$ cat config.mk
export PLATFORM = asap7
export DESIGN_NAME = ins_fetch_flat
export DESIGN_NICKNAME = d
export VERILOG_FILES = /design/src/rtl/ins_fetch_if.sv /design/src/rtl/ins_fetch.sv /design/src/flat_wrapper.sv
export SDC_FILE = /design/constraint.sdc
export NUM_CORES = 1
export LEC_CHECK = 0
export ABC_AREA = 1
export BUFFER_PORTS_ARGS = -buffer_cell BUFx3_ASAP7_75t_R
export CORE_UTILIZATION = 52
export CORNER = WC
export CTS_CLUSTER_SIZE = 16
export DETAILED_ROUTE_END_ITERATION = 16
export PLACE_DENSITY = 0.82
export SETUP_SLACK_MARGIN = 20.0
export SKIP_CTS_REPAIR_TIMING = 1
export SLEW_MARGIN = 20
export SYNTH_ARGS = -nofsm -noshare
export SYNTH_HDL_FRONTEND = slang
export SYNTH_SLANG_ARGS = --single-unit
$ cat constraint.sdc
# times in ps, capacitances in fF
create_clock -name clk -period 370 [get_ports clk]
set_clock_uncertainty 20 [all_clocks]
set_input_delay 37 -clock clk [delete_from_list [all_inputs] [get_ports clk]]
set_output_delay 37 -clock clk [all_outputs]
set_load 3 [all_outputs]
$ cat src/rtl/ins_fetch_if.sv
// Bus bundle between the instruction fetch unit and its environment
// (control unit, instruction memory, instruction register).
interface ins_fetch_if #(
    parameter int PC_W  = 8,
    parameter int INS_W = 24
);
    // Control unit side
    logic             start;
    logic             next;
    logic             branch_en;
    logic [PC_W-1:0]  branch_addr;
    logic             halt;
    // Memory side: mem_read is the request; mem_ready marks mem_data valid.
    // A word transfers on the rising edge where mem_read and mem_ready are both high.
    logic             mem_read;
    logic [PC_W-1:0]  mem_addr;
    logic             mem_ready;
    logic [INS_W-1:0] mem_data;
    // Instruction register side
    logic             ir_write;
    logic [INS_W-1:0] ir_data;
    logic [PC_W-1:0]  pc;
    logic             busy;

    modport slave (
        input  start, next, branch_en, branch_addr, halt, mem_ready, mem_data,
        output mem_read, mem_addr, ir_write, ir_data, pc, busy
    );

    modport master (
        output start, next, branch_en, branch_addr, halt, mem_ready, mem_data,
        input  mem_read, mem_addr, ir_write, ir_data, pc, busy
    );
endinterface

$ cat src/rtl/ins_fetch.sv
// Instruction fetch unit: reads one word per request from instruction memory,
// hands it to the IR, then waits in HOLD for the control unit.
module ins_fetch #(
    parameter int              PC_W     = 8,
    parameter int              INS_W    = 24,
    parameter logic [PC_W-1:0] RESET_PC = '0
) (
    input  logic       clk,
    input  logic       reset,
    ins_fetch_if.slave bus,
    output logic [1:0] dbg_state_o
);
    typedef enum logic [1:0] {
        IDLE  = 2'd0,
        FETCH = 2'd1,
        LOAD  = 2'd2,
        HOLD  = 2'd3
    } state_e;

    state_e           state_q, state_d;
    logic [PC_W-1:0]  fetch_pc_q, fetch_pc_d;
    logic [PC_W-1:0]  pc_q, pc_d;
    logic [INS_W-1:0] ir_data_q, ir_data_d;

    always_ff @(posedge clk) begin
        if (reset) begin
            state_q    <= IDLE;
            fetch_pc_q <= RESET_PC;
            pc_q       <= '0;
            ir_data_q  <= '0;
        end else begin
            state_q    <= state_d;
            fetch_pc_q <= fetch_pc_d;
            pc_q       <= pc_d;
            ir_data_q  <= ir_data_d;
        end
    end

    always_comb begin
        state_d    = state_q;
        fetch_pc_d = fetch_pc_q;
        pc_d       = pc_q;
        ir_data_d  = ir_data_q;
        unique case (state_q)
            IDLE: begin
                if (bus.start) state_d = FETCH;
            end
            FETCH: begin
                if (bus.mem_ready) begin
                    ir_data_d = bus.mem_data;
                    state_d   = LOAD;
                end
            end
            LOAD: begin
                // fetch_pc wraps naturally at 2^PC_W
                pc_d       = fetch_pc_q;
                fetch_pc_d = fetch_pc_q + PC_W'(1);
                state_d    = HOLD;
            end
            HOLD: begin
                if (bus.halt) begin
                    state_d = IDLE;
                end else if (bus.branch_en) begin
                    fetch_pc_d = bus.branch_addr;
                    state_d    = FETCH;
                end else if (bus.next) begin
                    state_d = FETCH;
                end
            end
            default: state_d = IDLE;
        endcase
    end

    assign bus.mem_read = (state_q == FETCH);
    assign bus.mem_addr = fetch_pc_q;
    assign bus.ir_write = (state_q == LOAD);
    assign bus.ir_data  = ir_data_q;
    assign bus.pc       = pc_q;
    assign bus.busy     = (state_q != IDLE);
    assign dbg_state_o  = state_q;
endmodule

$ cat src/flat_wrapper.sv
// flat-port wrapper written by rule: the top's interface ports become plain ports
module ins_fetch_flat 
#(
    parameter int              PC_W     = 8,
    parameter int              INS_W    = 24,
    parameter logic [PC_W-1:0] RESET_PC = '0
)
  (clk, reset, dbg_state_o, bus_start, bus_next, bus_branch_en, bus_branch_addr, bus_halt, bus_mem_ready, bus_mem_data, bus_mem_read, bus_mem_addr, bus_ir_write, bus_ir_data, bus_pc, bus_busy);
  ins_fetch_if #(.PC_W(PC_W), .INS_W(INS_W)) bus_i ();
  input  logic clk;
  input  logic reset;
  output logic [1:0] dbg_state_o;
  input wire logic [$bits(bus_i.start)-1:0] bus_start;
  input wire logic [$bits(bus_i.next)-1:0] bus_next;
  input wire logic [$bits(bus_i.branch_en)-1:0] bus_branch_en;
  input wire logic [$bits(bus_i.branch_addr)-1:0] bus_branch_addr;
  input wire logic [$bits(bus_i.halt)-1:0] bus_halt;
  input wire logic [$bits(bus_i.mem_ready)-1:0] bus_mem_ready;
  input wire logic [$bits(bus_i.mem_data)-1:0] bus_mem_data;
  output wire logic [$bits(bus_i.mem_read)-1:0] bus_mem_read;
  output wire logic [$bits(bus_i.mem_addr)-1:0] bus_mem_addr;
  output wire logic [$bits(bus_i.ir_write)-1:0] bus_ir_write;
  output wire logic [$bits(bus_i.ir_data)-1:0] bus_ir_data;
  output wire logic [$bits(bus_i.pc)-1:0] bus_pc;
  output wire logic [$bits(bus_i.busy)-1:0] bus_busy;
  assign bus_i.start = bus_start;
  assign bus_i.next = bus_next;
  assign bus_i.branch_en = bus_branch_en;
  assign bus_i.branch_addr = bus_branch_addr;
  assign bus_i.halt = bus_halt;
  assign bus_i.mem_ready = bus_mem_ready;
  assign bus_i.mem_data = bus_mem_data;
  assign bus_mem_read = bus_i.mem_read;
  assign bus_mem_addr = bus_i.mem_addr;
  assign bus_ir_write = bus_i.ir_write;
  assign bus_ir_data = bus_i.ir_data;
  assign bus_pc = bus_i.pc;
  assign bus_busy = bus_i.busy;
  ins_fetch #(.PC_W(PC_W), .INS_W(INS_W), .RESET_PC(RESET_PC)) u_core (.clk(clk), .reset(reset), .bus(bus_i), .dbg_state_o(dbg_state_o));
endmodule
Word level (Yosys, flattened, before mapping)
Cells that the tools add are included.
{"block": "word_totals", "reg_bits": 42, "input_bits": 39, "elab_cells": 28}
{"block": "op_classes", "addsub": 1, "n_eq_ne": 8, "n_mux": 9, "n_reduce_logical": 6}
{"cell": "8-bit 2-to-1 mux", "n": 2}
{"cell": "8-bit case mux with 2 select lines", "n": 1}
{"cell": "2-bit 2-to-1 mux", "n": 5}
{"cell": "8-bit by 1-bit adder with 8-bit output, second input constant", "n": 1}
{"cell": "2-bit inequality test, second input constant", "n": 4}
{"cell": "2-bit case mux with 4 select lines", "n": 1}
{"cell": "3-bit AND reduction", "n": 2}
{"cell": "2-bit equality test, second input constant", "n": 2}
{"cell": "4-bit inequality test, second input constant", "n": 1}
{"cell": "2-bit nonzero test", "n": 2}
{"cell": "2-bit by 1-bit equality test with 1-bit output, second input constant", "n": 1}
{"cell": "2-bit zero test", "n": 1}
{"cell": "2-bit AND reduction", "n": 1}

Depth between registers and ports, before layout
Gate-level depths: netlist of run 1.
{"block": "logic_depth", "depth_word": 4, "depth_mapped": 7, "ltp_nobuf": 6}

Worst setup path after synthesis of run 1
No wires, ideal clock.
{"block": "synth_timing", "path_kind": "reg-to-reg", "from": "register u_core.state_q[0], in the netlist u_core.dbg_state_o[0]", "to": "register u_core.ir_data_q[6], in the netlist u_core.bus.ir_data[6]", "t_arrival_ps": 292.2, "required_time_ps": 322.4, "path_slack_ps": 30.2, "path_stages_with_launch": 6, "synth_period_minus_slack_ps": 339.8, "cell_sequence": "DFFHQNx1 -> INVx2 -> AND3x1 -> BUFx3 -> OA211x2 -> BUFx2"}
{"block": "synth_between", "elab_chain_len": 2}
{"element": "from (decl)", "line_no": "ins_fetch.sv:20", "source": "state_e state_q, state_d;"}
{"element": "from (signal assigned)", "line_no": "ins_fetch.sv:32", "source": "state_q <= state_d;"}
{"element": "2-bit by 1-bit equality test with 1-bit output", "line_no": "ins_fetch.sv:44", "source": "unique case (state_q)"}
{"element": "2-bit AND reduction (no source line)"}
{"element": "to (signal assigned)", "line_no": "ins_fetch.sv:35", "source": "ir_data_q <= ir_data_d;"}
{"element": "to (decl)", "line_no": "ins_fetch.sv:23", "source": "logic [INS_W-1:0] ir_data_q, ir_data_d;"}
Every way passes these cells.
A chain may end at the register's enable or synchronous reset.

Worst setup path after layout of run 1
{"block": "layout_timing", "from": "register u_core.state_q[1], in the netlist u_core.dbg_state_o[1]", "to": "register u_core.fetch_pc_q[0], in the netlist u_core.bus.mem_addr[0]"}
{"block": "layout_between", "elab_chain_len": 3, "word_cells_on_any_way": 7, "classes_between": "eq/ne: 4; mux: 1; reduce/logical: 2"}
{"element": "2-bit equality test", "line_no": "ins_fetch.sv:44"}
{"element": "2-bit inequality test (no source line) or 2-bit nonzero test (tied branches)"}
{"element": "3-bit AND reduction (no source line)"}
{"element": "to (signal assigned)", "line_no": "ins_fetch.sv:33", "source": "fetch_pc_q <= fetch_pc_d;"}
{"element": "to (decl)", "line_no": "ins_fetch.sv:21", "source": "logic [PC_W-1:0] fetch_pc_q, fetch_pc_d;"}
Several ways; a longest one is shown, not always the timed one.

==> summary.txt, run 1 <==
Pwr
  • Total power: between 200 and 300 uW
  • Worst VDD drop: roughly 2.1 mV
  • Power per cell area: ~5800 nW/um2
  • Leak: ~630 nW

Global routing
  • Vias in the first global route: roughly 2.3k
  • Overflow after GRT: 0
  • GR peak layer: M2
  • Grt M4 use: under 10%
  • Largest net degree at the start of global routing: 27
  • Global-route usage over all layers: a little over 8%
  • M2 Track Usage GR: 17.45%
  • GR Util M3: approximately 15%
  • First-pass GRT wire length: a little over 1 mm

Timing
  • Min Clock Period, post-route: between 300 and 400 ps
  • Worst setup margin: -3.700 ps
  • Max-slew violation count: 0
  • Worst slew margin: between 70% and 80%
  • Fmax: between 2000 and 3000 MHz
  • # setup viols final: 6
  • Tcrit/Tclk final: 101.0%
  • Unrepaired setup endpoints after global routing: yes
  • Count of final hold-check violations: 0
  • Worst-Margin Slew: about 94 ps

Setup path
  • Reg2Reg Setup Slack: -4 ps
  • Worst path arrival time: 410 ps
  • RR Startpoint: u_core.dbg_state_o[1]
  • Startpoint Class: flip-flop
  • CP required: 407 ps
  • Critical Path Sink Type: flip-flop
  • CP Max Fanout: 5
  • Kind of critical path: flip-flop to flip-flop
  • Worst setup path startpoint: u_core.dbg_state_o[1]

Clocking
  • Clock latency on the worst-skew pair: roughly 79 ps
  • Clk slew on worst S/H paths: ~58 ps
  • CTS root buf: BUFx2
  • Clock H-tree levels: 2
  • CTS sink cnt: 42
  • CTS tree: built
  • Inserted Clock Buffers: 5
  • Clock buffer depth: 2

Flow run
  • Total of max-cap violations: 0

Die
  • Row count: 29
  • I/O pins: 84
  • Die area: between 90 and 100 um2
  • Die Y: a little under 10 um
  • Initial Utilization: 52.83%
  • Die width: about 9.9 um
  • Core area: 61.73 um2

Cells and area
  • Ant diodes: 0
  • Area grow syn2layout: 32.37%
  • Commonest non-fill, non-tap cell in the layout: BUFx3
  • Most frequent cells in the layout: BUFx3, INVx1, BUFx2
  • Share of layout cells above drive strength 1: a little under three fifths
  • # nets final: between 400 and 500
  • Final instance area: 43.17 um2

Synthesis
  • Synth Instances: roughly 270
  • Top-area cell type share of the netlist area: between 30% and 40%
  • Top post-synthesis cells by area: DFFHQNx1, OA211x2, OR4x1
  • Synth warnings: 1
  • Register area share after synthesis: a little under two fifths
  • Cell taking the most area after synthesis: DFFHQNx1
  • Mapped Nets: approximately 300
  • Post-Syn Area: 32.62 um2
  • Syn avg cell area: 0.1222 um2
  • Post-synthesis register bit count: 42
  • Post-synth cell types: 29

Worst hold path
  • Min-delay worst type: input port to flip-flop
  • Hold_sp: bus_mem_data[7]

Route
  • Vias: ~2.6k
  • Routed wire length: approximately 700 um
  • Detailed Route Iter0 Violations: 19
  • Pre-antenna DRT Iters: 3
  • DRT antenna net count: 0
  • Routed len/inst: about 1.6 um
  • Number of remaining DRC errors: 0
  • Via/cell ratio: slightly above 6

Outcome
  • Failing checks: negative setup slack
  • Status: complete, but fails checks

Placement
  • Post-detail-place hpwl: a little under 500 um
  • IO buf count: 83
  • RD Place Congestion: 0.5292
  • Post-Place Cell Area: around 40 um2
[final cells by class]
cell class,instances,area (um2)
flip-flops and latches,42,12.26
repair buffers,136,11.72
well taps,58,1.691
fillers,320,18.56
clock buffers,8,0.7582
inverters,54,2.552
multi-input cells,131,14.19
[worst max-delay path: stages (launching register included)]
cell and delay [ps]:
DFFHQNx1 91, BUFx6f 38, BUFx6f 30, OR3x2 74, AND2x4 43, AO21x1 35
AOI21x1 19
[synth_stat cells, drive strengths merged]
cell type  number
BUF            40
OA211          24
AND4            1
AOI22           3
OA21           18
INV            54
NAND2          10
OR3             2
AOI211          2
AOI21           7
OAI21          11
AND2            6
NOR2           11
OR4            24
AO21            7
NOR3            2
DFFHQN         42
NAND3           1
AND3            2
[per-stage QoR]
step | utilization [%] | setup slack (ps) | setup TNS [ps] | cells | hold slack (ps)
after floorplan | - | 30.24 | 0 | 267 | 30.09
after global placement | 63.06 | 22.07 | 0 | 380 | 52.78
after detailed placement | 63.06 | 13.20 | 0 | 380 | 53.29
after CTS | 64.29 | -56.65 | -141.6 | 388 | -42.92
after global routing | 69.93 | -17.57 | -109.3 | 429 | -0.8222
final | 69.93 | -3.700 | -14.34 | 429 | 4.383
[sequential cells by signal, summed over array words and instances (netlist names)]
signal and cells:
u_core.bus.ir_data 24, u_core.bus.mem_addr 8, u_core.bus.pc 8, u_core.dbg_state_o 2
[final timing paths]
path	end	cells past startpoint
max reg2reg	u_core.bus.mem_addr[0]	6
min	u_core.bus.ir_data[7]	3
min reg2reg	u_core.bus.pc[7]	2
max	u_core.bus.mem_addr[0]	6
[metal layers]
metal / wire length, um / up-vias
M1: - / 1070
M2: 265 / 1324
M3: 313 / 179
M4: 78 / 51
M5: 41 / 0
M6: 0 / 0
M7: 0 / -
[logic make-up after synthesis]
group | after synthesis | share of synthesized area [%]
buffers and inverters | 94 | 18.95
AND/OR/NAND/NOR | 59 | 18.55
AO/OA/AOI/OAI | 72 | 24.94
flip-flops | 42 | 37.55
[power by group]
group | internal, mW | switching [mW]
combinational | 0.0379 | 0.0355
sequential | 0.116 | 0.00228
clock | 0.0255 | 0.0327
(Power assumes the default switching activity.)
==> run 2: changes to the inputs <==
Settings changed: PLACE_DENSITY 0.82 to default, PLACE_DENSITY_LB_ADDON from default to 0.12, SETUP_SLACK_MARGIN 20.0 to default.
==> run 2 against run 1 <==
Against the previous run: the flow still finishes with violations (negative setup slack); routed wire length grew 0.72%; power is 1.3% lower; register-to-register slack better by 5 ps; final area increased by 1.4%; die area unchanged; worst hold slack improved by 0.45 ps; combinational power is 4.2% higher; first-iteration DRC count is 47% higher; maximum frequency shrank 1.9%; global-route usage increased by 0.16 points; clock power decreased by 12%; highest routed layer unchanged.
==> summary.txt, run 2 (synthesis gave the netlist of run 1 again) <==
Cells and area
  • Most frequent cells in the layout: BUFx3, BUFx2, INVx1
  • Ant diodes: 0
  • Area grow syn2layout: 34.15%
  • Commonest non-fill, non-tap cell in the layout: BUFx3
  • Max FFs per register: 24
  • Final core utilization: 70.88%
  • # nets final: 415
  • Share of layout cells above drive strength 1: between 50% and 60%

Pwr
  • Sw Ratio: just under 30%
  • Total power: around 250 uW
  • Worst VDD drop: 1.634 mV
  • Clk pwr share: approximately a fifth
  • Logic pwr share: between 30% and 40%
  • Net Switching: roughly 72 uW
  • Leak: between 600 and 700 nW
  • Seq pwr share: between 40% and 50%
  • Internal: between 150 and 200 uW
  • Power per cell area: ~5700 nW/um2

Setup path
  • Cell-by-cell trace of the critical path: BUFx3 -> BUFx6f -> NAND2x2 -> BUFx6f
  • Slowest stage delay, CP: 126 ps
  • Worst setup path startpoint: u_core.dbg_state_o[1]
  • Cell mode on critical path: BUFx6f
  • Kind of critical path: flip-flop to primary output
  • RR Endpoint: u_core.bus.mem_addr[0]
  • Worst path slowest cell: DFFHQNx2
  • CP Max Fanout: 5
  • Worst R2R Path Depth: 7
  • Reg2Reg Setup Slack: approximately 1.1 ps
  • Startpoint Class: flip-flop
  • RR Startpoint: u_core.dbg_state_o[1]
  • Critical Path Sink Type: primary output
  • Worst path arrival time: between 300 and 400 ps
  • CP required: approximately 310 ps

Global routing
  • Grt M4 use: approximately 4.5%
  • M2 Track Usage GR: roughly 17%
  • GR Util M3: 15.46%
  • Overflow after GRT: 0
  • First-pass GRT wire length: between 1 and 1.5 mm
  • Largest net degree at the start of global routing: 24
  • Global-route usage over all layers: 8.275%
  • GR peak layer: M2
  • Vias in the first global route: between 2k and 2.5k

Die
  • Die width: about 10 um
  • Die area: 98.39 um2
  • Die Y: approximately 9.9 um
  • I/O pins: 84
  • Initial Utilization: between 50% and 60%
  • Core area: ~62 um2
  • Row count: 29

Route
  • Vias: approximately 2.6k
  • Routed wire length: a little over 700 um
  • DRT antenna net count: 0
  • Detailed Route Iter0 Violations: 28
  • Via/cell ratio: 6.051
  • Number of remaining DRC errors: 0
  • Routed len/inst: between 1.5 and 2 um
  • Pre-antenna DRT Iters: 3

Clocking
  • CTS root buf: BUFx2
  • Clock H-tree levels: 2
  • CTS sink cnt: 42
  • Clk slew on worst S/H paths: 57 ps
  • CTS tree: built
  • Inserted Clock Buffers: 5
  • Clock buffer depth: 2
  • Clock latency on the worst-skew pair: 83 ps

Timing
  • Max-slew violation count: 0
  • Min Clock Period, post-route: 380.8 ps
  • Count of final hold-check violations: 0
  • # setup viols final: 2
  • Unrepaired setup endpoints after global routing: yes
  • Tcrit/Tclk final: 102.9%
  • Worst-Margin Slew: 99.08 ps
  • Fmax: roughly 2600 MHz
  • Worst setup margin: -10.82 ps
  • Worst slew margin: approximately 69%

Worst hold path
  • Cells on Worst Hold Path: 3
  • Hold Path End: u_core.bus.ir_data[22]
  • Min-delay worst type: input port to flip-flop
  • Hold_sp: bus_mem_data[22]

Outcome
  • Status: complete, but fails checks
  • Failing checks: negative setup slack

Placement
  • RD Place Congestion: 0.5626
  • Pre-CTS WS: between 6 and 7 ps
  • Post-detail-place hpwl: ~520 um
  • IO buf count: 83

Flow run
  • Total of max-cap violations: 0
## run 2: metal layers
layer,wire length [um],vias up
M7,0,-
M6,0,0
M5,37,0
M4,68,47
M3,331,166
M2,267,1337
M1,-,1082
## run 2: power groups by stage
stage | logic (mW) | registers, mW | clock network (mW)
finish | 0.0770 | 0.119 | 0.0513
global route | 0.0800 | 0.120 | 0.0546
CTS | 0.0648 | 0.120 | 0.0518
detailed placement | 0.0646 | 0.124 | 0
global placement | 0.0644 | 0.124 | 0
floorplan | 0.0503 | 0.123 | 0
## run 2: metrics by stage
stage | instance area, um2 | instances | hold WS (ps) | TNS, ps
3_5_place_dp | 39.02 | 383 | 53.57 | 0
5_1_grt | 43.75 | 435 | 0.05162 | -53.30
3_3_place_gp | 39.02 | 383 | 54.17 | 0
2_1_floorplan | 32.62 | 267 | 30.09 | 0
6_report | 43.75 | 435 | 4.837 | -12.22
4_1_cts | 39.64 | 391 | -49.84 | -242.0
## run 2: worst max path at each step
stage                                  endpoint  depth (start not counted)  slack [ps]
after CTS                          bus_ir_write                          4         -84
after detailed placement       u_core.bus.pc[2]                          5           7
after global placement         u_core.bus.pc[6]                          5          11
after floorplan           u_core.bus.ir_data[6]                          5          30
after global routing                   bus_busy                          4         -23
final                                  bus_busy                          4         -11
## run 2: area by class of cell
class | count | area (um2)
clock inverters | 1 | 0.07290
multi-input cells | 131 | 14.24
fillers | 312 | 17.98
repair buffers | 142 | 12.39
inverters | 54 | 2.522
flip-flops and latches | 42 | 12.28
well taps | 58 | 1.691
clock buffers | 7 | 0.5540
## run 2: worst max-delay path, delay by kind of cell, from the launching register on
kind,cells,cell delay (ps)
simple gates,1,17
buf+inv,3,100
flops,1,126
==> run 3: changes to the inputs <==
Settings changed: CELL_PAD_IN_SITES_DETAIL_PLACEMENT from default to 0, CELL_PAD_IN_SITES_GLOBAL_PLACEMENT from default to 2, CORE_UTILIZATION 52 to 31.
==> run 3 against run 2 <==
Against the previous run: the flow now finishes without violations; critical path depth is 4 higher; routed wire length is 8.4% higher; global-route usage is 2.4 points lower; utilization is 26 points lower; power is 13% higher; largest cell class unchanged.
==> summary.txt, run 3 (synthesis gave the netlist of run 1 again) <==
Outcome
  • Status: complete, no violations

Route
  • Wire length on M4: ~62 um
  • Routed wire length: around 760 um
  • Via/cell ratio: ~5.8
  • Vias: around 2.7k
  • M3 WL: approximately 330 um
  • Highest Signal Layer: M5
  • Pre-antenna DRT Iters: 4
  • Number of remaining DRC errors: 0
  • DRT antenna net count: 0
  • Routed len/inst: roughly 1.6 um
  • M2 WL: around 330 um
  • Detailed Route Iter0 Violations: 56

Timing
  • Setup TNS: 0 ps
  • Unrepaired setup endpoints after global routing: yes
  • Max-slew violation count: 0
  • Worst slew margin: 67.89%
  • Worst setup margin: between 4 and 5 ps
  • Count of final hold-check violations: 0
  • Tcrit/Tclk final: a little over nine tenths
  • Worst-Margin Slew: ~100 ps
  • # setup viols final: 0
  • Hold Slack: roughly 4.2 ps
  • Fmax: 2737 MHz
  • Min Clock Period, post-route: 365.3 ps

Setup path
  • CP endpoint: u_core.bus.mem_addr[1]
  • Worst path arrival time: approximately 430 ps
  • RR Endpoint: u_core.bus.mem_addr[1]
  • CP Max Fanout: 5
  • Worst setup path startpoint: u_core.dbg_state_o[0]
  • CP required: about 430 ps
  • Kind of critical path: flip-flop to flip-flop
  • Reg2Reg Setup Slack: 5 ps
  • RR Startpoint: u_core.dbg_state_o[0]
  • Worst R2R Path Depth: 8
  • Startpoint Class: flip-flop
  • Critical Path Sink Type: flip-flop

Worst hold path
  • Min-delay worst type: input port to flip-flop

Clocking
  • CTS sink cnt: 42
  • Clock buffer depth: 2
  • Clock latency on the worst-skew pair: 83 ps
  • Clock H-tree levels: 2
  • Inserted Clock Buffers: 5
  • CTS tree: built
  • CTS root buf: BUFx2
  • Clk slew on worst S/H paths: about 65 ps

Pwr
  • Power per cell area: slightly above 6000 nW/um2
  • Leak: roughly 700 nW
  • Worst VDD drop: 1.843 mV

Die
  • Core area: approximately 100 um2
  • I/O pins: 84
  • Initial Utilization: between 30% and 40%
  • Die Y: about 12 um
  • Row count: 37
  • Die width: ~12 um
  • Die area: around 150 um2

Global routing
  • Vias in the first global route: around 2.3k
  • Global-route usage over all layers: between 5 and 6%
  • First-pass GRT wire length: 1.136 mm
  • Largest net degree at the start of global routing: 30
  • Overflow after GRT: 0

Cells and area
  • Most frequent cells in the layout: BUFx3, BUFx2, INVx1
  • Max FFs per register: 24
  • Ant diodes: 0
  • Register Area: approximately 12 um2
  • # nets final: 430
  • Multi-input gate area: 14.26 um2
  • Fillers: roughly 580
  • Share of layout cells above drive strength 1: slightly below 60%
  • Area grow syn2layout: 40.64%
  • Commonest non-fill, non-tap cell in the layout: BUFx3

Placement
  • IO buf count: 83
  • Pre-CTS WS: 12.37 ps
  • Post-detail-place hpwl: 563.7 um
  • RD Place Congestion: roughly 0.52

Flow run
  • Total of max-cap violations: 0
-- run 3: metrics by stage --
step / std cells / area (um2) / utilization [%] / power, mW
after floorplan: 267 / 32.62 / - / 0.1737
after global placement: 400 / 39.63 / 38.87 / 0.1904
after detailed placement: 400 / 39.63 / 38.87 / 0.1901
after CTS: 408 / 40.75 / 39.97 / 0.2672
after global routing: 466 / 45.87 / 44.99 / 0.2884
final: 466 / 45.87 / 44.99 / 0.2793
-- run 3: layout make-up --
class / count / area share (%)
tap: 74 / 4.704
inverter: 54 / 5.531
multi-input combinational: 131 / 31.09
clock buffer: 8 / 2.448
timing repair buffer: 157 / 29.50
sequential: 42 / 26.73
-- run 3: routing by layer --
layer / global-route usage [%] / vias to the layer above
M1: - / 1112
M2: 13.95 / 1378
M3: 10.21 / 145
M4: 2.646 / 49
M5: 2.294 / 0
M6: 0 / 0
M7: 0 / -
-- run 3: critical path, stage by stage, from the launching register on --
cell and delay, ps:
DFFHQNx2 108, BUFx6f 37, BUFx2 35, NOR2x2 26, BUFx3 41, NOR2x1 20
AO21x1 37, OAI21x1 21, NOR2x1 19
-- run 3: worst min-delay path by stage --
stage	start	end	slack, ps	cells past startpoint
2_1_floorplan	bus_branch_addr[0]	u_core.bus.mem_addr[0]	30	2
3_3_place_gp	reset	u_core.bus.mem_addr[7]	55	2
3_5_place_dp	reset	u_core.bus.mem_addr[7]	55	2
4_1_cts	reset	u_core.bus.mem_addr[4]	-48	2
5_1_grt	bus_mem_data[18]	u_core.bus.ir_data[18]	0.1	3
6_report	bus_mem_data[13]	u_core.bus.ir_data[13]	4	3
-- run 3: report_power, final --
part / internal [mW] / total (mW) / switching [mW]
logic: 0.0428 / 0.0803 / 0.0370
clock network: 0.0447 / 0.0801 / 0.0353
registers: 0.116 / 0.119 / 0.00240
total: 0.204 / 0.279 / 0.0747
